**src/rtl/fft_pkg.sv**
```systemverilog
// Shared types and default sizes for the radix-2 FFT stage sequencer
// and its butterfly address generator.
package fft_pkg;

  localparam int FFT_ADDR_W = 12;
  localparam int FFT_STG_W  = 4;

  typedef enum logic [1:0] {
    IDLE,
    ISSUE,
    DRAIN,
    DONE
  } seq_state_t;

  typedef struct packed {
    logic [FFT_ADDR_W-1:0] addr_a;
    logic [FFT_ADDR_W-1:0] addr_b;
    logic [FFT_ADDR_W-2:0] tw_idx;
    logic [FFT_STG_W-1:0]  stage;
    logic                  last;
  } bf_req_t;

endpackage

```
**src/rtl/fft_bf_addr_gen.sv**
```systemverilog
// Combinational butterfly address generator: maps (k, s) to the operand
// pair of a DIT stage and the twiddle index into the full-size table.
module fft_bf_addr_gen
  import fft_pkg::*;
#(
  parameter int ADDR_W = FFT_ADDR_W,
  parameter int STG_W  = FFT_STG_W
) (
  input  logic [ADDR_W-2:0] k,
  input  logic [STG_W-1:0]  s,
  output logic [ADDR_W-1:0] addr_a,
  output logic [ADDR_W-1:0] addr_b,
  output logic [ADDR_W-2:0] tw_idx
);

  localparam logic [STG_W-1:0] TOP_S = STG_W'(ADDR_W - 1);

  logic [ADDR_W-1:0] half;
  logic [ADDR_W-2:0] mask;
  logic [ADDR_W-2:0] j;
  logic [ADDR_W-1:0] k_ext;
  logic [ADDR_W-1:0] g;
  logic [STG_W:0]    group_shift;

  // half is one-hot at bit s; mask keeps the bits below s (j = k mod half)
  genvar gi;
  generate
    for (gi = 0; gi < ADDR_W; gi++) begin : g_half
      assign half[gi] = (s == STG_W'(gi));
    end
    for (gi = 0; gi < ADDR_W - 1; gi++) begin : g_mask
      assign mask[gi] = (STG_W'(gi) < s);
    end
  endgenerate

  assign k_ext       = {1'b0, k};
  assign j           = k & mask;
  assign g           = k_ext >> s;
  assign group_shift = {1'b0, s} + (STG_W + 1)'(1);

  assign addr_a = (g << group_shift) | {1'b0, j};
  assign addr_b = addr_a | half;
  assign tw_idx = j << (TOP_S - s);

endmodule

```
**src/rtl/fft_stage_sequencer.sv**
```systemverilog
// Stage sequencer for the in-place radix-2 DIT FFT: issues one butterfly per
// handshake and holds each stage until all of its write-backs have returned.
module fft_stage_sequencer
  import fft_pkg::*;
#(
  parameter int ADDR_W = FFT_ADDR_W,
  parameter int STG_W  = FFT_STG_W
) (
  input  logic              clk,
  input  logic              n_Reset,
  input  logic              start,
  input  logic [STG_W-1:0]  log2n,
  output logic              busy,
  output logic              done,
  output logic              err,
  output logic              bf_valid,
  input  logic              bf_ready,
  output logic [ADDR_W-1:0] addr_a,
  output logic [ADDR_W-1:0] addr_b,
  output logic [ADDR_W-2:0] tw_idx,
  output logic [STG_W-1:0]  stage,
  output logic              bf_last,
  input  logic              bf_wb
);

  seq_state_t        state_reg, state_next;
  logic [STG_W-1:0]  l_reg, l_next;
  logic [STG_W-1:0]  s_reg, s_next;
  logic [ADDR_W-2:0] k_reg, k_next;
  logic [ADDR_W-1:0] outst_reg, outst_next;

  logic              busy_reg, busy_next;
  logic              done_reg, done_next;
  logic              err_reg, err_next;
  logic              valid_reg, valid_next;
  bf_req_t           req_reg, req_next;

  logic              log2n_ok;
  logic              handshake;
  logic [ADDR_W-1:0] n_half;
  logic [ADDR_W-2:0] k_last;
  logic [ADDR_W-1:0] gen_a;
  logic [ADDR_W-1:0] gen_b;
  logic [ADDR_W-2:0] gen_tw;

  assign log2n_ok  = (log2n != '0) && (int'(log2n) <= ADDR_W);
  assign handshake = (state_reg == ISSUE) && bf_ready;

  // last butterfly index of a stage is N/2-1; tracks l_next so a freshly
  // latched size already applies to the first registered request
  assign n_half = ADDR_W'(1) << (l_next - STG_W'(1));
  assign k_last = n_half[ADDR_W-2:0] - (ADDR_W-1)'(1);

  // The request registers are loaded from the generator on the next (k, s).
  fft_bf_addr_gen #(
    .ADDR_W (ADDR_W),
    .STG_W  (STG_W)
  ) u_addr_gen (
    .k      (k_next),
    .s      (s_next),
    .addr_a (gen_a),
    .addr_b (gen_b),
    .tw_idx (gen_tw)
  );

  always_ff @(posedge clk or negedge n_Reset) begin
    if (!n_Reset) begin
      state_reg <= IDLE;
      l_reg     <= '0;
      s_reg     <= '0;
      k_reg     <= '0;
      outst_reg <= '0;
      busy_reg  <= 1'b0;
      done_reg  <= 1'b0;
      err_reg   <= 1'b0;
      valid_reg <= 1'b0;
      req_reg   <= '0;
    end else begin
      state_reg <= state_next;
      l_reg     <= l_next;
      s_reg     <= s_next;
      k_reg     <= k_next;
      outst_reg <= outst_next;
      busy_reg  <= busy_next;
      done_reg  <= done_next;
      err_reg   <= err_next;
      valid_reg <= valid_next;
      req_reg   <= req_next;
    end
  end

  // Write-backs with nothing outstanding are dropped rather than wrapping.
  always_comb begin
    outst_next = outst_reg;
    if (handshake && !bf_wb) begin
      outst_next = outst_reg + ADDR_W'(1);
    end else if (!handshake && bf_wb && (outst_reg != '0)) begin
      outst_next = outst_reg - ADDR_W'(1);
    end
  end

  always_comb begin
    state_next = state_reg;
    l_next     = l_reg;
    s_next     = s_reg;
    k_next     = k_reg;
    case (state_reg)
      IDLE: begin
        if (start && log2n_ok) begin
          state_next = ISSUE;
          l_next     = log2n;
          s_next     = '0;
          k_next     = '0;
        end
      end
      ISSUE: begin
        if (handshake) begin
          if (k_reg == k_last) begin
            state_next = DRAIN;
          end else begin
            k_next = k_reg + (ADDR_W-1)'(1);
          end
        end
      end
      DRAIN: begin
        if (outst_next == '0) begin
          if (s_reg == l_reg - STG_W'(1)) begin
            state_next = DONE;
          end else begin
            state_next = ISSUE;
            s_next     = s_reg + STG_W'(1);
            k_next     = '0;
          end
        end
      end
      DONE: begin
        state_next = IDLE;
      end
      default: begin
        state_next = IDLE;
      end
    endcase
  end

  always_comb begin
    busy_next  = (state_next != IDLE);
    done_next  = (state_next == DONE);
    valid_next = (state_next == ISSUE);
    err_next   = (state_reg == IDLE) && start && !log2n_ok;
    req_next   = '0;
    if (state_next != IDLE) begin
      req_next.addr_a = gen_a;
      req_next.addr_b = gen_b;
      req_next.tw_idx = gen_tw;
      req_next.stage  = s_next;
      req_next.last   = (state_next == ISSUE) && (k_next == k_last);
    end
  end

  assign busy     = busy_reg;
  assign done     = done_reg;
  assign err      = err_reg;
  assign bf_valid = valid_reg;
  assign addr_a   = req_reg.addr_a;
  assign addr_b   = req_reg.addr_b;
  assign tw_idx   = req_reg.tw_idx;
  assign stage    = req_reg.stage;
  assign bf_last  = req_reg.last;

endmodule

```
**config.mk**
```make
export PLATFORM = asap7
export DESIGN_NAME = fft_stage_sequencer
export DESIGN_NICKNAME = d
export VERILOG_FILES = /design/src/rtl/fft_pkg.sv /design/src/rtl/fft_bf_addr_gen.sv /design/src/rtl/fft_stage_sequencer.sv
export SDC_FILE = /design/constraint.sdc
export NUM_CORES = 1
export LEC_CHECK = 0
export BUFFER_PORTS_ARGS = -buffer_cell BUFx2_ASAP7_75t_R
export CORE_MARGIN = 2.5
export CORE_UTILIZATION = 25
export CORNER = TC
export CTS_CLUSTER_DIAMETER = 30
export DETAILED_ROUTE_END_ITERATION = 12
export HOLD_SLACK_MARGIN = 5.0
export PLACE_DENSITY = 0.43
export RECOVER_POWER = 100
export REMOVE_ABC_BUFFERS = 1
export SLEW_MARGIN = 20
export SYNTH_ARGS = -nofsm -noshare
export SYNTH_HDL_FRONTEND = slang
export SYNTH_HIERARCHICAL = 1
export SYNTH_MINIMUM_KEEP_SIZE = 0
export SYNTH_SLANG_ARGS = --single-unit
```
**constraint.sdc**
```tcl
# times in ps, capacitances in fF
create_clock -name clk -period 915 [get_ports clk]
set_input_delay 137.25 -clock clk [delete_from_list [all_inputs] [get_ports clk]]
set_output_delay 137.25 -clock clk [all_outputs]
set_load 0.5 [all_outputs]
```
==> metrics.csv <==
stage;metric;value;unit
setup_path;cp_data_arrival_time;920;ps
pwr;power_density;4866;mW/mm2
grt;track_usage;5.717;%
cts;postCtsResizedCells;0;
worst_hold_path;hp-start;s_reg[1]$_DFF_PN0_;
route;via_per_inst;7.879;
cts;cts_tree;done;
worst_hold_path;min_delay_worst_endpoint;s_reg[1]$_DFF_PN0_;
synthesis;synth-seq-cells;77;
setup_path;cp_slowest_cell;DFFASRHQNx1;
cts;cts-root-buf;BUFx4;
setup_path;r2r-end;addr_b[6]$_DFF_PN0_;
sta;setup_viol;0;
synthesis;yosysSeqAreaShare;27.58;%
grt;grt_pass1_wl;4.676;mm
cts;cts.reportedPaths.clkPinSlew;25;ps
floorplanning;ios;53;
route;wl_m2;1.389;mm
route;vias;8824;
sta;finalCriticalPeriod;856.4;ps
setup_path;cp_cell_sequence;NAND3x1, AOI211x1, BUFx2, OA21x2, AO21x1, AO33x2, AOI211x1, AND3x2, OR5x1, AND3x1, INVx1, INVx1, OA211x2, NOR2x1, AO32x1, OA211x2, OR4x2, AO21x2, AND2x2;
pwr;p_sw_share;44.99;%
pwr;ir_worst_vdd;1.038;mV
synthesis;yosys_warnings;33;
setup_path;crit_family;compound AO/OA/AOI/OAI gates;
route;wirelength;3.176;mm
setup_path;endpoint_kind;register;
pwr;leakage;93.49;nW
pwr;internal_power;311.6;uW
route;wl_per_cell;2.836;um
synthesis;synth_ff_type;DFFASRHQNx1;
sta;finalHoldViolCount;0;
status;run_status;complete, no violations;
floorplanning;fp-row-count;75;
floorplanning;core_area;415.5;um2
setup_path;crit_buf_inv;3;
pwr;clkPwrFrac;12.8;%
cts;clkSinkCount;77;
cts;insertion_delay;69;ps
worst_hold_path;hold_depth;1;
route;drt-initial-drc-count;227;
layout;syn2layout_area_growth;10.03;%
setup_path;start_kind;register;
floorplanning;dieArea;654.0;um2
layout;antenna_cells;0;
setup_path;r2r-start;state_reg[1]$_DFF_PN0_;
floorplanning;initial_core_util;25.47;%
grt;grt_pass1_vias;7763;
sta;timing.final.crit_share;93.60;%
route;drc_errors;0;
floorplanning;fp.dieW;25.57;um
sta;hold_ws;80.47;ps
placed_design;place_inst;1104;
layout;nets;974;
layout;mostFrequentLayoutCell;INVx1;
cts;cts_setup_buffers;0;
layout;final_cell_mix;INVx1, AND2x2, DFFASRHQNx1, TIEHIx1, AO21x1;
grt;overflow;0;
sta;relSlewSlack;33.25;%
grt;grt_max_degree;41;
route;wl_m4;202;um
worst_hold_path;hold_path_class;register to register;
cts;cts_made_buffers;9;
sta;slew_violations;0;
layout;layout.cells.non_filler;1120;
synthesis;async_flop_share;100.0;%
synthesis;synth_cell_types;52;
cts;hold_buffers;0;
pwr;seq_power_share;27.2;%
synthesis;netlist_area;105.8;um2
route;firstDrtPassIters;4;
placed_design;io_buffers;52;
sta;fmax;1168;MHz
layout;layout-drive-gt1-share;34.23;%
synthesis;avgSynthCellArea;0.1235;um2
sta;rsz0062_at_grt;no;
placed_design;gp_congestion;0.5884;
layout;fillers;2030;
route;drtAntennaViolNets;0;
cts;cts.path.max_buffers;2;
setup_path;rr_worst_depth;19;
pwr;combPwrFrac;60.0;%
layout;regArea;29.19;um2
setup_path;crit_type;register to register;
floorplanning;die_y;25.57;um
layout;multiInputGateArea;67.01;um2
sta;tightest_slew;213.6;ps
run;drv_cap;0;
setup_path;slowest_delay;97;ps
route;wl_m3;1.491;mm
setup_path;regToRegSetupSlack;59;ps
placed_design;hpwl;2.369;mm
synthesis;synth_cells;857;
setup_path;required;978;ps
cts;h-tree-depth;3;
sta;clock_skew;5.194;ps
setup_path;crit_fanout;11;
pwr;switchingPower;254.9;uW
[worst max path at each step]
stage	endpoint	depth (start not counted)	slack, ps	start
after floorplan	addr_b[6]$_DFF_PN0_	17	-39	state_reg[1]$_DFF_PN0_
after global placement	addr_a[3]$_DFF_PN0_	19	59	bf_ready
after detailed placement	addr_a[3]$_DFF_PN0_	19	55	bf_ready
after CTS	addr_b[6]$_DFF_PN0_	19	93	state_reg[1]$_DFF_PN0_
after global routing	addr_a[3]$_DFF_PN0_	21	34	state_reg[1]$_DFF_PN0_
final	addr_b[6]$_DFF_PN0_	19	59	state_reg[1]$_DFF_PN0_
[power groups by stage]
stage / clock network, mW / registers (mW) / logic [mW]
finish: 0.0724 / 0.154 / 0.340
detailed placement: 0 / 0.157 / 0.343
global route: 0.0782 / 0.157 / 0.358
floorplan: 0 / 0.150 / 0.267
global placement: 0 / 0.158 / 0.345
CTS: 0.0752 / 0.154 / 0.344
[layer usage]
layer / global-route usage, % / part of all wire, % / up-vias
M6: 0 / 0 / 0
M5: 1.571 / 2.9 / 0
M2: 13.83 / 44 / 5140
M1: - / - / 3209
M3: 10.94 / 47 / 413
M4: 1.493 / 6.4 / 62
M7: 0 / 0 / -
[through the flow]
| stage | power [mW] | instance area [um2] | TNS (ps) | util (%) | setup WS, ps |
|---|---|---|---|---|---|
| 2_1_floorplan | 0.4171 | 104.6 | -158.6 | - | -39.22 |
| 3_3_place_gp | 0.5028 | 115.1 | 0 | 27.70 | 58.52 |
| 3_5_place_dp | 0.4996 | 115.1 | 0 | 27.70 | 54.84 |
| 4_1_cts | 0.5738 | 117.0 | 0 | 28.15 | 93.42 |
| 5_1_grt | 0.5929 | 116.4 | 0 | 28.02 | 33.65 |
| 6_report | 0.5666 | 116.4 | 0 | 28.02 | 58.55 |
[worst register-to-register path, delay by kind of cell (launching register included)]
kind	cells	stage delay, ps
buffers and inverters	3	126
DFF	1	97
and+or+nand+nor	7	301
AOI/OAI and AO/OA	9	329
[Yosys cell counts, types with 3 or more instances]
cell type,count,area [um2]
AO33x2,3,0.4374
XNOR2x2,19,3.047
OAI21x1,17,1.983
DFFASRHQNx1,77,29.19
BUFx6f,5,0.7290
BUFx2,44,3.208
OA21x2,26,2.654
AND5x1,8,0.9331
XOR2x2,3,0.4811
INVx2,3,0.1750
AO32x1,12,1.400
OA22x2,4,0.5832
AOI22x1,6,0.8748
NOR2x1,24,2.100
BUFx3,6,0.5249
AO22x2,3,0.4374
AOI211x1,11,1.925
AO21x1,69,6.036
AND2x2,98,8.573
NOR2x2,3,0.4374
AND4x1,20,2.041
AOI21x1,11,1.283
OA33x2,5,0.7290
OR3x1,38,3.324
INVx1,103,4.505
OA31x2,7,1.531
AND3x1,45,3.937
AO31x2,4,0.9331
NAND3x1,5,0.8019
NAND2x1,37,3.237
AO22x1,13,1.706
OR2x2,20,1.750
AO221x1,8,1.166
OR5x1,11,1.283
OA211x2,28,3.266
OR4x1,26,2.654
AO211x2,9,2.100
NOR3x1,5,0.8019
AOI221x1,5,1.021
[logic make-up (layout without fill, tap and decap cells)]
family | count (synthesis) | in the layout | share of synthesized area [%]
AND/OR/NAND/NOR | 346 | 346 | 30.86
buffers and inverters | 163 | 200 | 8.818
flip-flops | 77 | 77 | 27.58
XOR/XNOR | 23 | 23 | 3.500
other | 1 | 77 | 0.04133
AO/OA/AOI/OAI | 247 | 247 | 29.20
[layout make-up]
type / instances / area share, %
Multi-Input combinational cell: 616 / 57.55
Tie cell: 77 / 2.893
Timing Repair Buffer: 77 / 5.071
Clock buffer: 13 / 1.352
Inverter: 107 / 4.045
Tap cell: 150 / 3.757
Clock inverter: 3 / 0.2630
Sequential cell: 77 / 25.07
Note: power is estimated with default switching activity, not from simulation.
